## src/rtl/uart_pkg.sv

```systemverilog
// uart_pkg: shared types and helpers for the UART transmit path.
//   uart_state_t   - transmitter FSM states
//   UART_DATA_BITS - payload bits per frame
//   bit_cycles()   - sys_clk cycles per line bit (truncating division)
package uart_pkg;

    typedef enum logic [2:0] {
        IDLE,
        START,
        DATA,
        PARITY,
        STOP
    } uart_state_t;

    localparam int UART_DATA_BITS = 8;

    function automatic int bit_cycles(input int freq, input int baud);
        return freq / baud;
    endfunction

endpackage

```

## src/rtl/uart_tx_baud_gen.sv

```systemverilog
// uart_tx_baud_gen: bit-period timer for the UART transmitter.
// Counts 0..BIT_CYCLES-1 and wraps; bit_done is high for the single cycle
// in which the counter holds its last value.
// Ports:
//   sys_clk  - system clock
//   reset    - asynchronous active-high reset
//   clear    - synchronous restart of the bit period (frame start)
//   bit_done - one-cycle pulse at the end of every bit period
module uart_tx_baud_gen
    import uart_pkg::*;
#(
    parameter int SYS_CLK_FREQ = 200_000_000,
    parameter int BAUD_RATE    = 19200
) (
    input  logic sys_clk,
    input  logic reset,
    input  logic clear,
    output logic bit_done
);

    localparam int BIT_CYCLES = bit_cycles(SYS_CLK_FREQ, BAUD_RATE);
    localparam int CNT_W      = (BIT_CYCLES > 1) ? $clog2(BIT_CYCLES) : 1;
    localparam logic [CNT_W-1:0] CNT_LAST = CNT_W'(BIT_CYCLES - 1);

    logic [CNT_W-1:0] bit_cnt;

    always_ff @(posedge sys_clk or posedge reset) begin
        if (reset) begin
            bit_cnt <= '0;
        end else if (clear || (bit_cnt == CNT_LAST)) begin
            bit_cnt <= '0;
        end else begin
            bit_cnt <= bit_cnt + CNT_W'(1);
        end
    end

    assign bit_done = (bit_cnt == CNT_LAST);

endmodule

```

## src/rtl/uart_tx.sv

```systemverilog
// uart_tx: UART transmitter. Sends start bit, 8 data bits LSB first,
// optional parity bit, then STOP_BITS stop bits. Bit timing comes from an
// internal divider of sys_clk.
// Build option: define UART_TX_PARITY_EN to insert a parity bit after the
// data bits (even parity, or odd when PARITY_ODD = 1).
// Ports:
//   sys_clk  - system clock
//   reset    - asynchronous active-high reset
//   tx_data  - byte to send, sampled on handshake
//   tx_valid - tx_data is valid
//   tx_ready - transmitter idle, byte will be accepted
//   tx_out   - serial line, idles high
//   tx_busy  - frame in progress
//
// state  | meaning
// IDLE   | line high, waiting for tx_valid
// START  | line low for one bit period
// DATA   | shifting out data bits LSB first, bit_idx 0..7
// PARITY | parity bit for one bit period (UART_TX_PARITY_EN only)
// STOP   | line high for STOP_BITS bit periods, bit_idx counts stop bits
module uart_tx
    import uart_pkg::*;
#(
    parameter int SYS_CLK_FREQ = 200_000_000,
    parameter int BAUD_RATE    = 19200,
    parameter int STOP_BITS    = 1,
    parameter int PARITY_ODD   = 0
) (
    input  logic       sys_clk,
    input  logic       reset,
    input  logic [7:0] tx_data,
    input  logic       tx_valid,
    output logic       tx_ready,
    output logic       tx_out,
    output logic       tx_busy
);

    localparam logic [2:0] LAST_DATA = 3'(UART_DATA_BITS - 1);
    localparam logic [2:0] LAST_STOP = 3'(STOP_BITS - 1);

    if (STOP_BITS != 1 && STOP_BITS != 2) begin : g_bad_stop_bits
        $error("uart_tx: STOP_BITS must be 1 or 2");
    end
    if (PARITY_ODD != 0 && PARITY_ODD != 1) begin : g_bad_parity_odd
        $error("uart_tx: PARITY_ODD must be 0 or 1");
    end

    uart_state_t state;
    logic [7:0]  shift;
    logic [2:0]  bit_idx;
    logic        bit_done;
    logic        handshake;
`ifdef UART_TX_PARITY_EN
    logic        parity_bit;
`endif

    assign tx_ready  = (state == IDLE);
    assign handshake = tx_valid && tx_ready;

    // Restarting the divider at the handshake aligns every bit period to the
    // start bit, independent of where the free-running count was.
    uart_tx_baud_gen #(
        .SYS_CLK_FREQ (SYS_CLK_FREQ),
        .BAUD_RATE    (BAUD_RATE)
    ) u_baud_gen (
        .sys_clk  (sys_clk),
        .reset    (reset),
        .clear    (handshake),
        .bit_done (bit_done)
    );

    // tx_out and tx_busy are loaded with the value for the state being
    // entered, so they change on the same edge as the state itself.
    always_ff @(posedge sys_clk or posedge reset) begin
        if (reset) begin
            state   <= IDLE;
            shift   <= '0;
            bit_idx <= '0;
            tx_out  <= 1'b1;
            tx_busy <= 1'b0;
`ifdef UART_TX_PARITY_EN
            parity_bit <= 1'b0;
`endif
        end else begin
            case (state)
                IDLE: begin
                    tx_out  <= 1'b1;
                    tx_busy <= 1'b0;
                    if (tx_valid) begin
                        shift   <= tx_data;
                        bit_idx <= '0;
`ifdef UART_TX_PARITY_EN
                        parity_bit <= (^tx_data) ^ (PARITY_ODD != 0);
`endif
                        state   <= START;
                        tx_out  <= 1'b0;
                        tx_busy <= 1'b1;
                    end
                end
                START: begin
                    if (bit_done) begin
                        state  <= DATA;
                        tx_out <= shift[0];
                    end
                end
                DATA: begin
                    if (bit_done) begin
                        shift <= shift >> 1;
                        if (bit_idx == LAST_DATA) begin
                            bit_idx <= '0;
`ifdef UART_TX_PARITY_EN
                            state  <= PARITY;
                            tx_out <= parity_bit;
`else
                            state  <= STOP;
                            tx_out <= 1'b1;
`endif
                        end else begin
                            bit_idx <= bit_idx + 3'd1;
                            tx_out  <= shift[1];
                        end
                    end
                end
`ifdef UART_TX_PARITY_EN
                PARITY: begin
                    if (bit_done) begin
                        state  <= STOP;
                        tx_out <= 1'b1;
                    end
                end
`endif
                STOP: begin
                    if (bit_done) begin
                        if (bit_idx == LAST_STOP) begin
                            bit_idx <= '0;
                            state   <= IDLE;
                            tx_busy <= 1'b0;
                        end else begin
                            bit_idx <= bit_idx + 3'd1;
                        end
                    end
                end
                default: begin
                    state   <= IDLE;
                    tx_out  <= 1'b1;
                    tx_busy <= 1'b0;
                end
            endcase
        end
    end

endmodule

```

## config.mk

```make
export PLATFORM = asap7
export DESIGN_NAME = uart_tx
export DESIGN_NICKNAME = d
export VERILOG_FILES = /design/src/rtl/uart_pkg.sv /design/src/rtl/uart_tx_baud_gen.sv /design/src/rtl/uart_tx.sv
export SDC_FILE = /design/constraint.sdc
export NUM_CORES = 1
export LEC_CHECK = 0
export ABC_CLOCK_PERIOD_IN_PS = 380
export BUFFER_PORTS_ARGS = -buffer_cell BUFx2_ASAP7_75t_R
export CELL_PAD_IN_SITES_DETAIL_PLACEMENT = 1
export CELL_PAD_IN_SITES_GLOBAL_PLACEMENT = 2
export CORE_UTILIZATION = 41
export CORNER = TC
export CTS_CLUSTER_SIZE = 24
export DETAILED_ROUTE_END_ITERATION = 12
export PLACE_DENSITY = 0.79
export SETUP_SLACK_MARGIN = 10.0
export SYNTH_ARGS = -nofsm -noshare
export SYNTH_HDL_FRONTEND = slang
export SYNTH_SLANG_ARGS = --single-unit
```

## constraint.sdc

```tcl
# times in ps, capacitances in fF
create_clock -name sys_clk -period 380 [get_ports sys_clk]
set_clock_uncertainty 10 [all_clocks]
set_input_delay 57 -clock sys_clk [delete_from_list [all_inputs] [get_ports sys_clk]]
set_output_delay 57 -clock sys_clk [all_outputs]
set_load 2 [all_outputs]
```

==> results of run 1 <==
[sequential cells by signal (all words and copies together) (netlist names)]
register / cells
tx_out: 1
state: 3
tx_busy: 1
bit_idx: 3
shift: 8
u_baud_gen.bit_cnt: 14
[metrics by stage]
step | area, µm² | std cells
global placement | 28.8 | 266
finish | 29.7 | 274
CTS | 29.7 | 274
global route | 29.7 | 274
detailed placement | 28.8 | 266
floorplan | 26.5 | 201
[layout by cell type, fill, tap and decap left out, types with 3 or more instances in the layout]
cell / Yosys / layout
NAND2x1: 16 / 16
AO32x1: 3 / 3
OR5x1: 5 / 5
DFFASRHQNx1: 30 / 30
INVx1: 15 / 15
BUFx2: 8 / 18
OAI21x1: 14 / 14
AND3x1: 11 / 11
OA21x2: 21 / 21
BUFx3: 0 / 4
AND2x2: 11 / 11
TIEHIx1: 1 / 30
OA211x2: 3 / 3
XOR2x2: 4 / 4
OR2x2: 5 / 5
OR4x1: 6 / 6
OA31x2: 3 / 3
OR3x1: 6 / 6
[cells by family (layout without fill, tap and decap cells)]
logic type,after synthesis,count (layout)
xor+xnor,5,5
buf+inv,23,40
flops,30,30
other cells,1,30
simple gates,65,65
compound gates,48,48
[layout make-up]
cell class | instances | share of cell area, %
sequential | 30 | 38.3
tie | 30 | 4.42
clock inverter | 1 | 0.246
multi-input combinational | 118 | 42.3
inverter | 15 | 2.21
tap | 56 | 5.51
clock buffer | 7 | 2.61
timing repair buffer | 17 | 4.38
[cell usage after synthesis]
master,n
XNOR2x2,1
DFFASRHQNx1,30
OA31x2,3
NOR2x1,2
NOR3x1,1
TIEHIx1,1
OR4x1,6
OR2x6,1
AOI22x1,1
AO32x1,3
AO21x1,2
BUFx2,8
OA21x2,21
OR2x2,5
XOR2x2,4
AND2x2,11
OR5x1,5
INVx1,15
NAND2x1,16
NAND3x1,1
OAI21x1,14
OA211x2,3
AO22x1,1
OR3x1,6
AND3x1,11
[per-layer routing]
layer / GRT usage [%] / routed length, µm / up-vias
M5: 1.82 / 15 / 0
M2: 13.1 / 177 / 969
M6: 0 / 0 / 0
M4: 1.79 / 19 / 14
M1: - / - / 659
M3: 13.1 / 252 / 57
M7: 0 / 0 / -
[power by group]
part,internal (mW),total (mW),switching (mW)
combinational,0.00180,0.00667,0.00486
clock,0.0364,0.0704,0.0340
sequential,0.0549,0.0549,0
total,0.0931,0.132,0.0388
[path summary, 6_finish.rpt]
| path | start | endpoint | slack (ps) | depth (start not counted) |
|---|---|---|---|---|
| setup / recovery | u_baud_gen.bit_cnt[0]$_DFF_PP0_ | u_baud_gen.bit_cnt[13]$_DFF_PP0_ | 43 | 5 |
| hold / removal | tx_data[7] | shift[7]$_DFFE_PP0P_ | 12 | 2 |
| setup reg to reg | u_baud_gen.bit_cnt[0]$_DFF_PP0_ | u_baud_gen.bit_cnt[13]$_DFF_PP0_ | 43 | 5 |
| hold reg to reg | shift[7]$_DFFE_PP0P_ | shift[7]$_DFFE_PP0P_ | 57 | 2 |
| max in group asynchronous | reset | u_baud_gen.bit_cnt[3]$_DFF_PP0_ | 255 | 3 |
| min in group asynchronous | reset | shift[4]$_DFFE_PP0P_ | 19 | 2 |
==> impl_metrics.env, run 1 <==
export IMPL_synth_seq_area_share_pct=45.1
export IMPL_drive_gt1_share_pct=33.9
export IMPL_die_area_um2=96.8
export IMPL_crit_top_cell="OR5x1"
export IMPL_synth_comb_area_leader="simple AND/OR/NAND/NOR gates"
export IMPL_grt_use_total_pct=6.15
export IMPL_die_w_um=9.84
export IMPL_drt_wl_total_um=464
export IMPL_ant_nets=0
export IMPL_multi_input_area_um2=12.5
export IMPL_synthAdderAreaFrac_pct=0
export IMPL_setup_tns_ps=0
export IMPL_die_h_um=9.84
export IMPL_clock_latency_ps=52
export IMPL_crit_family="simple AND/OR/NAND/NOR gates"
export IMPL_yosysWarnings=1
export IMPL_numClockSinks=30
export IMPL_gp_congestion=0.567
export IMPL_cts_buffers=5
export IMPL_area_growth_pct=17.7
export IMPL_grt_pass1_wl_um=774
export IMPL_peakVddDrop_uv=1410
export IMPL_synth_top_cell_area_share_pct=45.1
export IMPL_initial_core_util_pct=42.9
export IMPL_grt_max_degree=18
export IMPL_antenna_cells=0
export IMPL_drtIter0Drc=29
export IMPL_place_ws_ps=43.4
export IMPL_synth_compound_area_share_pct=22.2
export IMPL_fin_nets=228
export IMPL_status="finished, final reports clean"
export IMPL_crit_type="reg -> reg"
export IMPL_yosysUniqueCellTypes=25
export IMPL_h_tree_depth=2
export IMPL_grt_pass1_vias=1639
export IMPL_worstPathRequired_ps=408
export IMPL_slowest_stage="DFFASRHQNx1"
export IMPL_vias_per_cell=6.20
export IMPL_syn_inst=172
export IMPL_finalSetupViolCount=0
export IMPL_synth_ff_latch_count=30
export IMPL_clk_pin_slew_ps=36
export IMPL_final_util_pct=50.4
export IMPL_worstPathCellList="OR5x1 > OR5x1 > OR3x1 > XOR2x2 > AND2x2"
export IMPL_post_dp_hpwl_um=356
export IMPL_pwr_density_cell_mw_per_mm2=4450
export IMPL_yosysTopAreaCell="DFFASRHQNx1"
export IMPL_cp_arrival_ps=364
export IMPL_synth_simple_gate_area_share_pct=24.4
export IMPL_firstDrtPassIters=2
export IMPL_cts_resized=0
export IMPL_io_buffers=13
export IMPL_path_buf_inv=0
export IMPL_register_area_um2=11.4
export IMPL_total_power_uw=132
export IMPL_ctsHoldBuffers=0
export IMPL_synth_area_leaders="DFFASRHQNx1 (45%), OA21x2 (8.5%), OAI21x1 (6.5%), NAND2x1 (5.6%), AND2x2 (3.8%)"
export IMPL_synth_area_um2=25.2
export IMPL_synth_xor_area_share_pct=3.18
export IMPL_worst_setup_path_start_kind="register"
export IMPL_wl_per_cell_um=1.69
export IMPL_max_cap_violations=0
export IMPL_hold_viol_final=0
export IMPL_hp_class="in -> reg"
export IMPL_cts_tree="built"
export IMPL_overflow=0
export IMPL_rsz0062_at_grt="false"
export IMPL_max_freq_mhz=2970
export IMPL_hold_ws_ps=11.7
export IMPL_slew_viol_final=0
export IMPL_tightest_slew_ps=130
export IMPL_synth_avg_cell_area_um2=0.146
export IMPL_drc_errors=0
export IMPL_power_leakage_nw=25.0
export IMPL_clockBufferDepth=2
export IMPL_core_area_um2=58.8
export IMPL_num_vias=1699
export IMPL_relSlewSlack_pct=59.3
export IMPL_finalCritPeriodShare_pct=88.6
export IMPL_path_max_fanout=6
export IMPL_postCtsSetupRepairBufs=0
export IMPL_rows=28
export IMPL_cp_end_kind="register"
export IMPL_critPathMaxStageDelay_ps=84
export IMPL_nFillCells=399
export IMPL_ioPinCount=14
export IMPL_finalWorstSetupSlack_ps=43.2
export IMPL_cts_root_buffer="BUFx2"
export IMPL_period_minus_slack_ps=337
No activity file was read; power rests on OpenSTA's default activity.
==> run 2, diff against run 1 <==
--- a/config.mk
+++ b/config.mk
@@ -5,15 +5,15 @@
 export SDC_FILE = /design/constraint.sdc
 export NUM_CORES = 1
 export LEC_CHECK = 0
-export ABC_CLOCK_PERIOD_IN_PS = 380
+export ABC_CLOCK_PERIOD_IN_PS = 377
 export BUFFER_PORTS_ARGS = -buffer_cell BUFx2_ASAP7_75t_R
 export CELL_PAD_IN_SITES_DETAIL_PLACEMENT = 1
 export CELL_PAD_IN_SITES_GLOBAL_PLACEMENT = 2
-export CORE_UTILIZATION = 41
+export CORE_UTILIZATION = 40
 export CORNER = TC
 export CTS_CLUSTER_SIZE = 24
 export DETAILED_ROUTE_END_ITERATION = 12
-export PLACE_DENSITY = 0.79
+export PLACE_DENSITY = 0.78
 export SETUP_SLACK_MARGIN = 10.0
 export SYNTH_ARGS = -nofsm -noshare
 export SYNTH_HDL_FRONTEND = slang
==> constraint.sdc (replaced) <==
# times in ps, capacitances in fF
create_clock -name sys_clk -period 377 [get_ports sys_clk]
set_clock_uncertainty 10 [all_clocks]
set_input_delay 56.55 -clock sys_clk [delete_from_list [all_inputs] [get_ports sys_clk]]
set_output_delay 56.55 -clock sys_clk [all_outputs]
set_load 2 [all_outputs]
==> run 2 against run 1 <==
Final cell count rose by 0.36%. Clock-buffer cell count rose by 1. Power rose by 2.5%. Combinational power fell by 3.1%. Die area rose by 2.0%. Fmax barely moved. Flip-flop and latch count did not move. Core utilization fell by 2.4 points. Sequential share of layout area barely moved. Worst hold slack improved by 2.8 ps. Via count rose by 0.65%. Critical endpoint unchanged. Highest routed layer unchanged.
==> impl_metrics.env, run 2 (synthesized netlist as in run 1, its figures left out) <==
export IMPL_status="finished, final reports clean"
export IMPL_grt_use_total_pct=6.15
export IMPL_reg2reg_depth=5
export IMPL_drtIter0Drc=27
export IMPL_die_h_um=9.94
export IMPL_crit_start="u_baud_gen.bit_cnt[0]$_DFF_PP0_"
export IMPL_swShare_pct=28.3
export IMPL_numClockSinks=30
export IMPL_die_w_um=9.94
export IMPL_finalSetupViolCount=0
export IMPL_clock_latency_ps=51
export IMPL_ioPinCount=14
export IMPL_drt_wl_total_um=470
export IMPL_grt_pass1_wl_um=781
export IMPL_path_max_fanout=6
export IMPL_tightest_slew_ps=122
export IMPL_relSlewSlack_pct=61.8
export IMPL_r2r_setup_slack_ps=40
export IMPL_reg_largest_list="u_baud_gen.bit_cnt (14), shift (8)"
export IMPL_num_vias=1710
export IMPL_period_minus_slack_ps=337
export IMPL_cp_arrival_ps=363
export IMPL_setup_tns_ps=0
export IMPL_grt_pass1_vias=1687
export IMPL_drive_gt1_share_pct=33.6
export IMPL_internal_power_uw=96.9
export IMPL_grt_max_degree=18
export IMPL_overflow=0
export IMPL_cts_buffers=5
export IMPL_gp_congestion=0.573
export IMPL_reg2reg_from="u_baud_gen.bit_cnt[0]$_DFF_PP0_"
export IMPL_cts_tree="built"
export IMPL_rsz0062_at_grt="false"
export IMPL_wl_per_cell_um=1.71
export IMPL_ant_nets=0
export IMPL_finalCritPeriodShare_pct=89.3
export IMPL_area_growth_pct=17.8
export IMPL_die_area_um2=98.7
export IMPL_largest_reg_flops=14
export IMPL_h_tree_depth=2
export IMPL_cts_root_buffer="BUFx2"
export IMPL_largest_register="u_baud_gen.bit_cnt"
export IMPL_firstDrtPassIters=2
export IMPL_ctsHoldBuffers=0
export IMPL_nFillCells=413
export IMPL_clockBufferDepth=2
export IMPL_combPwrFrac_pct=4.8
export IMPL_total_power_uw=135
export IMPL_peakVddDrop_uv=1480
export IMPL_worstReg2RegEnd="u_baud_gen.bit_cnt[13]$_DFF_PP0_"
export IMPL_fin_nets=227
export IMPL_drc_errors=0
export IMPL_initial_core_util_pct=40.8
export IMPL_post_dp_hpwl_um=352
export IMPL_antenna_cells=0
export IMPL_crit_type="reg -> reg"
export IMPL_postCtsSetupRepairBufs=0
export IMPL_io_buffers=13
export IMPL_switching_power_uw=38.2
export IMPL_slew_viol_final=0
export IMPL_hold_viol_final=0
export IMPL_clk_pin_slew_ps=31
export IMPL_endpoint="u_baud_gen.bit_cnt[13]$_DFF_PP0_"
export IMPL_clkPwrFrac_pct=54.3
export IMPL_pwr_density_cell_mw_per_mm2=4560
export IMPL_hp_class="in -> reg"
export IMPL_final_cell_mix="DFFASRHQNx1 (30), TIEHIx1 (30), OA21x2 (21)"
export IMPL_power_leakage_nw=24.9
export IMPL_worst_setup_path_start_kind="register"
export IMPL_core_area_um2=61.7
export IMPL_worstPathRequired_ps=404
export IMPL_cp_end_kind="register"
export IMPL_max_cap_violations=0
export IMPL_vias_per_cell=6.22
export IMPL_seqPwrFrac_pct=41.0
export IMPL_rows=29
export IMPL_cts_resized=0
export IMPL_worstHoldPathCells=2
export IMPL_max_freq_mhz=2970
## run 2: changes by cell type in the layout (fill, tap and decap cells not counted), sizes merged
| cell | change |
|---|---|
| INV | -1 |
## run 2: how the worst min path moves through the flow
stage               slack (ps)                 start              endpoint
floorplan                   54              tx_valid   tx_busy$_DFFE_PP0P_
global placement            58  shift[7]$_DFFE_PP0P_  shift[7]$_DFFE_PP0P_
detailed placement          60  shift[7]$_DFFE_PP0P_  shift[7]$_DFFE_PP0P_
CTS                         15            tx_data[7]  shift[7]$_DFFE_PP0P_
global route                14            tx_data[7]  shift[7]$_DFFE_PP0P_
finish                      15            tx_data[7]  shift[7]$_DFFE_PP0P_
## run 2: cell type report
cell class / instances / area (µm²) / area share [%]
Clock buffer: 8 / 0.889 / 3.00
Inverter: 15 / 0.656 / 2.21
Multi-Input combinational cell: 118 / 12.5 / 42.3
Sequential cell: 30 / 11.4 / 38.3
Tap cell: 58 / 1.69 / 5.70
Tie cell: 30 / 1.31 / 4.42
Timing Repair Buffer: 16 / 1.21 / 4.08
## run 2: per-layer routing
layer  global-route usage, %  wire [µm]  share of wire, %
M7                         0          0                 0
M6                         0          0                 0
M2                      12.3        172                37
M5                      2.07         15               3.2
M4                      1.78         24               5.1
M3                      13.6        257                55
## run 2: critical path: stages, from the launching register on
cell,delay (ps)
DFFASRHQNx1,83
OR5x1,64
OR5x1,71
OR3x1,42
XOR2x2,35
AND2x2,19
## run 2: per-stage QoR
stage,utilization (%),instance area [µm²],hold slack [ps],setup WS [ps],cells
2_1_floorplan,-,26.5,54.4,55.6,201
3_3_place_gp,46.6,28.8,57.8,47.9,267
3_5_place_dp,46.6,28.8,60.3,42.4,267
4_1_cts,48.1,29.7,15.1,39.9,275
5_1_grt,48.1,29.7,14.1,33.1,275
6_report,48.1,29.7,14.5,40.3,275
## run 2: power groups by stage
stage	clock, mW	sequential (mW)	combinational, mW
finish	0.0733	0.0554	0.00646
global route	0.0759	0.0553	0.00700
CTS	0.0740	0.0554	0.00638
detailed placement	0	0.0573	0.00635
global placement	0	0.0573	0.00629
floorplan	0	0.0573	0.00366
==> run 3, diff against run 2 <==
--- a/config.mk
+++ b/config.mk
@@ -14,6 +14,7 @@
 export CTS_CLUSTER_SIZE = 24
 export DETAILED_ROUTE_END_ITERATION = 12
 export PLACE_DENSITY = 0.78
+export REMOVE_ABC_BUFFERS = 1
 export SETUP_SLACK_MARGIN = 10.0
 export SYNTH_ARGS = -nofsm -noshare
 export SYNTH_HDL_FRONTEND = slang
==> run 3 against run 2 <==
Routed wire length decreased by 1.3%. Worst hold slack better by 1.8 ps. Clock-buffer cell count stayed put. Flip-flop and latch count unchanged. First-iteration DRC count shrank 37%. Power fell by 3.9%. Sequential power about the same. Global-route usage down 0.068 points. Cell area is 0.25% lower. Critical path depth is the same. Critical path type unchanged. Critical endpoint unchanged.
==> impl_metrics.env, run 3 (synthesized netlist as in run 1, its figures left out) <==
export IMPL_crit_family="simple AND/OR/NAND/NOR gates"
export IMPL_drt_wl_total_um=464
export IMPL_crit_top_cell="OR5x1"
export IMPL_power_leakage_nw=24.8
export IMPL_die_w_um=9.94
export IMPL_core_area_um2=61.7
export IMPL_grt_pass1_wl_um=760
export IMPL_rows=29
export IMPL_worstPathRequired_ps=401
export IMPL_rsz0062_at_grt="false"
export IMPL_endpoint="u_baud_gen.bit_cnt[13]$_DFF_PP0_"
export IMPL_max_freq_mhz=2940
export IMPL_hold_viol_final=0
export IMPL_slew_viol_final=0
export IMPL_ioPinCount=14
export IMPL_h_tree_depth=2
export IMPL_worstPathCellList="OR5x1 > OR5x1 > OR3x1 > XOR2x2 > AND2x2"
export IMPL_relSlewSlack_pct=64.7
export IMPL_place_ws_ps=42.3
export IMPL_grt_max_degree=19
export IMPL_overflow=0
export IMPL_finalCritPeriodShare_pct=90.2
export IMPL_status="finished, final reports clean"
export IMPL_io_buffers=13
export IMPL_clk_pin_slew_ps=29
export IMPL_die_area_um2=98.7
export IMPL_drtIter0Drc=17
export IMPL_die_h_um=9.94
export IMPL_antenna_cells=0
export IMPL_clock_latency_ps=51
export IMPL_setup_tns_ps=0
export IMPL_num_vias=1708
export IMPL_max_cap_violations=0
export IMPL_grt_pass1_vias=1637
export IMPL_area_growth_pct=17.5
export IMPL_reg_largest_list="u_baud_gen.bit_cnt (14), shift (8)"
export IMPL_drc_errors=0
export IMPL_cp_arrival_ps=364
export IMPL_fin_cells=275
export IMPL_crit_start="u_baud_gen.bit_cnt[0]$_DFF_PP0_"
export IMPL_cts_root_buffer="BUFx2"
export IMPL_ant_nets=0
export IMPL_tightest_slew_ps=113
export IMPL_firstDrtPassIters=4
export IMPL_ctsHoldBuffers=0
export IMPL_vias_per_cell=6.21
export IMPL_reg2reg_depth=5
export IMPL_slowest_stage="DFFASRHQNx1"
export IMPL_post_dp_hpwl_um=357
export IMPL_largest_reg_flops=14
export IMPL_initial_core_util_pct=40.8
export IMPL_hold_ws_ps=16.3
export IMPL_nFillCells=421
export IMPL_hp_class="in -> async"
export IMPL_fin_nets=227
export IMPL_path_max_fanout=6
export IMPL_critPathMaxStageDelay_ps=83
export IMPL_cts_tree="built"
export IMPL_cts_resized=0
export IMPL_cp_end_kind="register"
export IMPL_crit_type="reg -> reg"
export IMPL_period_minus_slack_ps=340
export IMPL_postCtsSetupRepairBufs=0
export IMPL_worstReg2RegEnd="u_baud_gen.bit_cnt[13]$_DFF_PP0_"
export IMPL_wl_per_cell_um=1.69
export IMPL_grt_use_total_pct=6.08
export IMPL_finish_instance_area_um2=29.6
export IMPL_total_power_uw=130
export IMPL_worst_setup_path_start_kind="register"
export IMPL_drive_gt1_share_pct=33.6
export IMPL_reg2reg_from="u_baud_gen.bit_cnt[0]$_DFF_PP0_"
export IMPL_cts_buffers=5
export IMPL_worst_path_stages=5
export IMPL_finalSetupViolCount=0
export IMPL_placed_cells=267
export IMPL_peakVddDrop_uv=1150
export IMPL_pwr_density_cell_mw_per_mm2=4390
export IMPL_largest_register="u_baud_gen.bit_cnt"
export IMPL_finalWorstSetupSlack_ps=36.8
export IMPL_path_buf_inv=0
export IMPL_gp_congestion=0.568
export IMPL_place_area_um2=28.8
export IMPL_final_cell_mix="DFFASRHQNx1 (30), TIEHIx1 (30), OA21x2 (21)"
export IMPL_r2r_setup_slack_ps=37
export IMPL_clockBufferDepth=2
export IMPL_final_util_pct=47.9
export IMPL_numClockSinks=30
==> run 3: changes by cell type in the layout (fill, tap and decap cells not counted) <==
| cell | before | now |
|---|---|---|
| BUFx10 | 0 | 1 |
| BUFx2 | 18 | 19 |
| BUFx8 | 3 | 1 |
==> run 3: worst min path at each step <==
stage | cells after the start | endpoint | slack [ps]
after global routing | 2 | shift[7]$_DFFE_PP0P_ | 14
after CTS | 2 | shift[7]$_DFFE_PP0P_ | 16
after floorplan | 1 | tx_busy$_DFFE_PP0P_ | 54
after detailed placement | 2 | shift[7]$_DFFE_PP0P_ | 59
final | 2 | shift[6]$_DFFE_PP0P_ | 16
after global placement | 2 | shift[7]$_DFFE_PP0P_ | 58
==> run 3: final cells by class <==
type / count / area [µm²] / share of cell area [%]
inverters: 15 / 0.656 / 2.22
multi-input cells: 118 / 12.5 / 42.4
tie cells: 30 / 1.31 / 4.43
well taps: 58 / 1.69 / 5.71
repair buffers: 16 / 1.21 / 4.09
clock buffers: 8 / 0.816 / 2.76
flip-flops and latches: 30 / 11.4 / 38.4
==> run 3: per-layer routing <==
metal | vias up | global-route usage [%] | wire [µm]
M7 | - | 0 | 0
M6 | 0 | 0 | 0
M5 | 0 | 2.11 | 15
M4 | 18 | 1.86 | 23
M3 | 51 | 13.0 | 251
M2 | 982 | 12.6 | 174
M1 | 657 | - | -
==> run 3: where the power goes <==
part / internal, mW / leakage [nW] / total [mW] / switching [mW]
Sequential: 0.0554 / 4.56 / 0.0554 / 0
Combinational: 0.00161 / 19.3 / 0.00638 / 0.00475
Clock: 0.0359 / 0.955 / 0.0682 / 0.0323
Total: 0.0929 / 24.8 / 0.130 / 0.0370
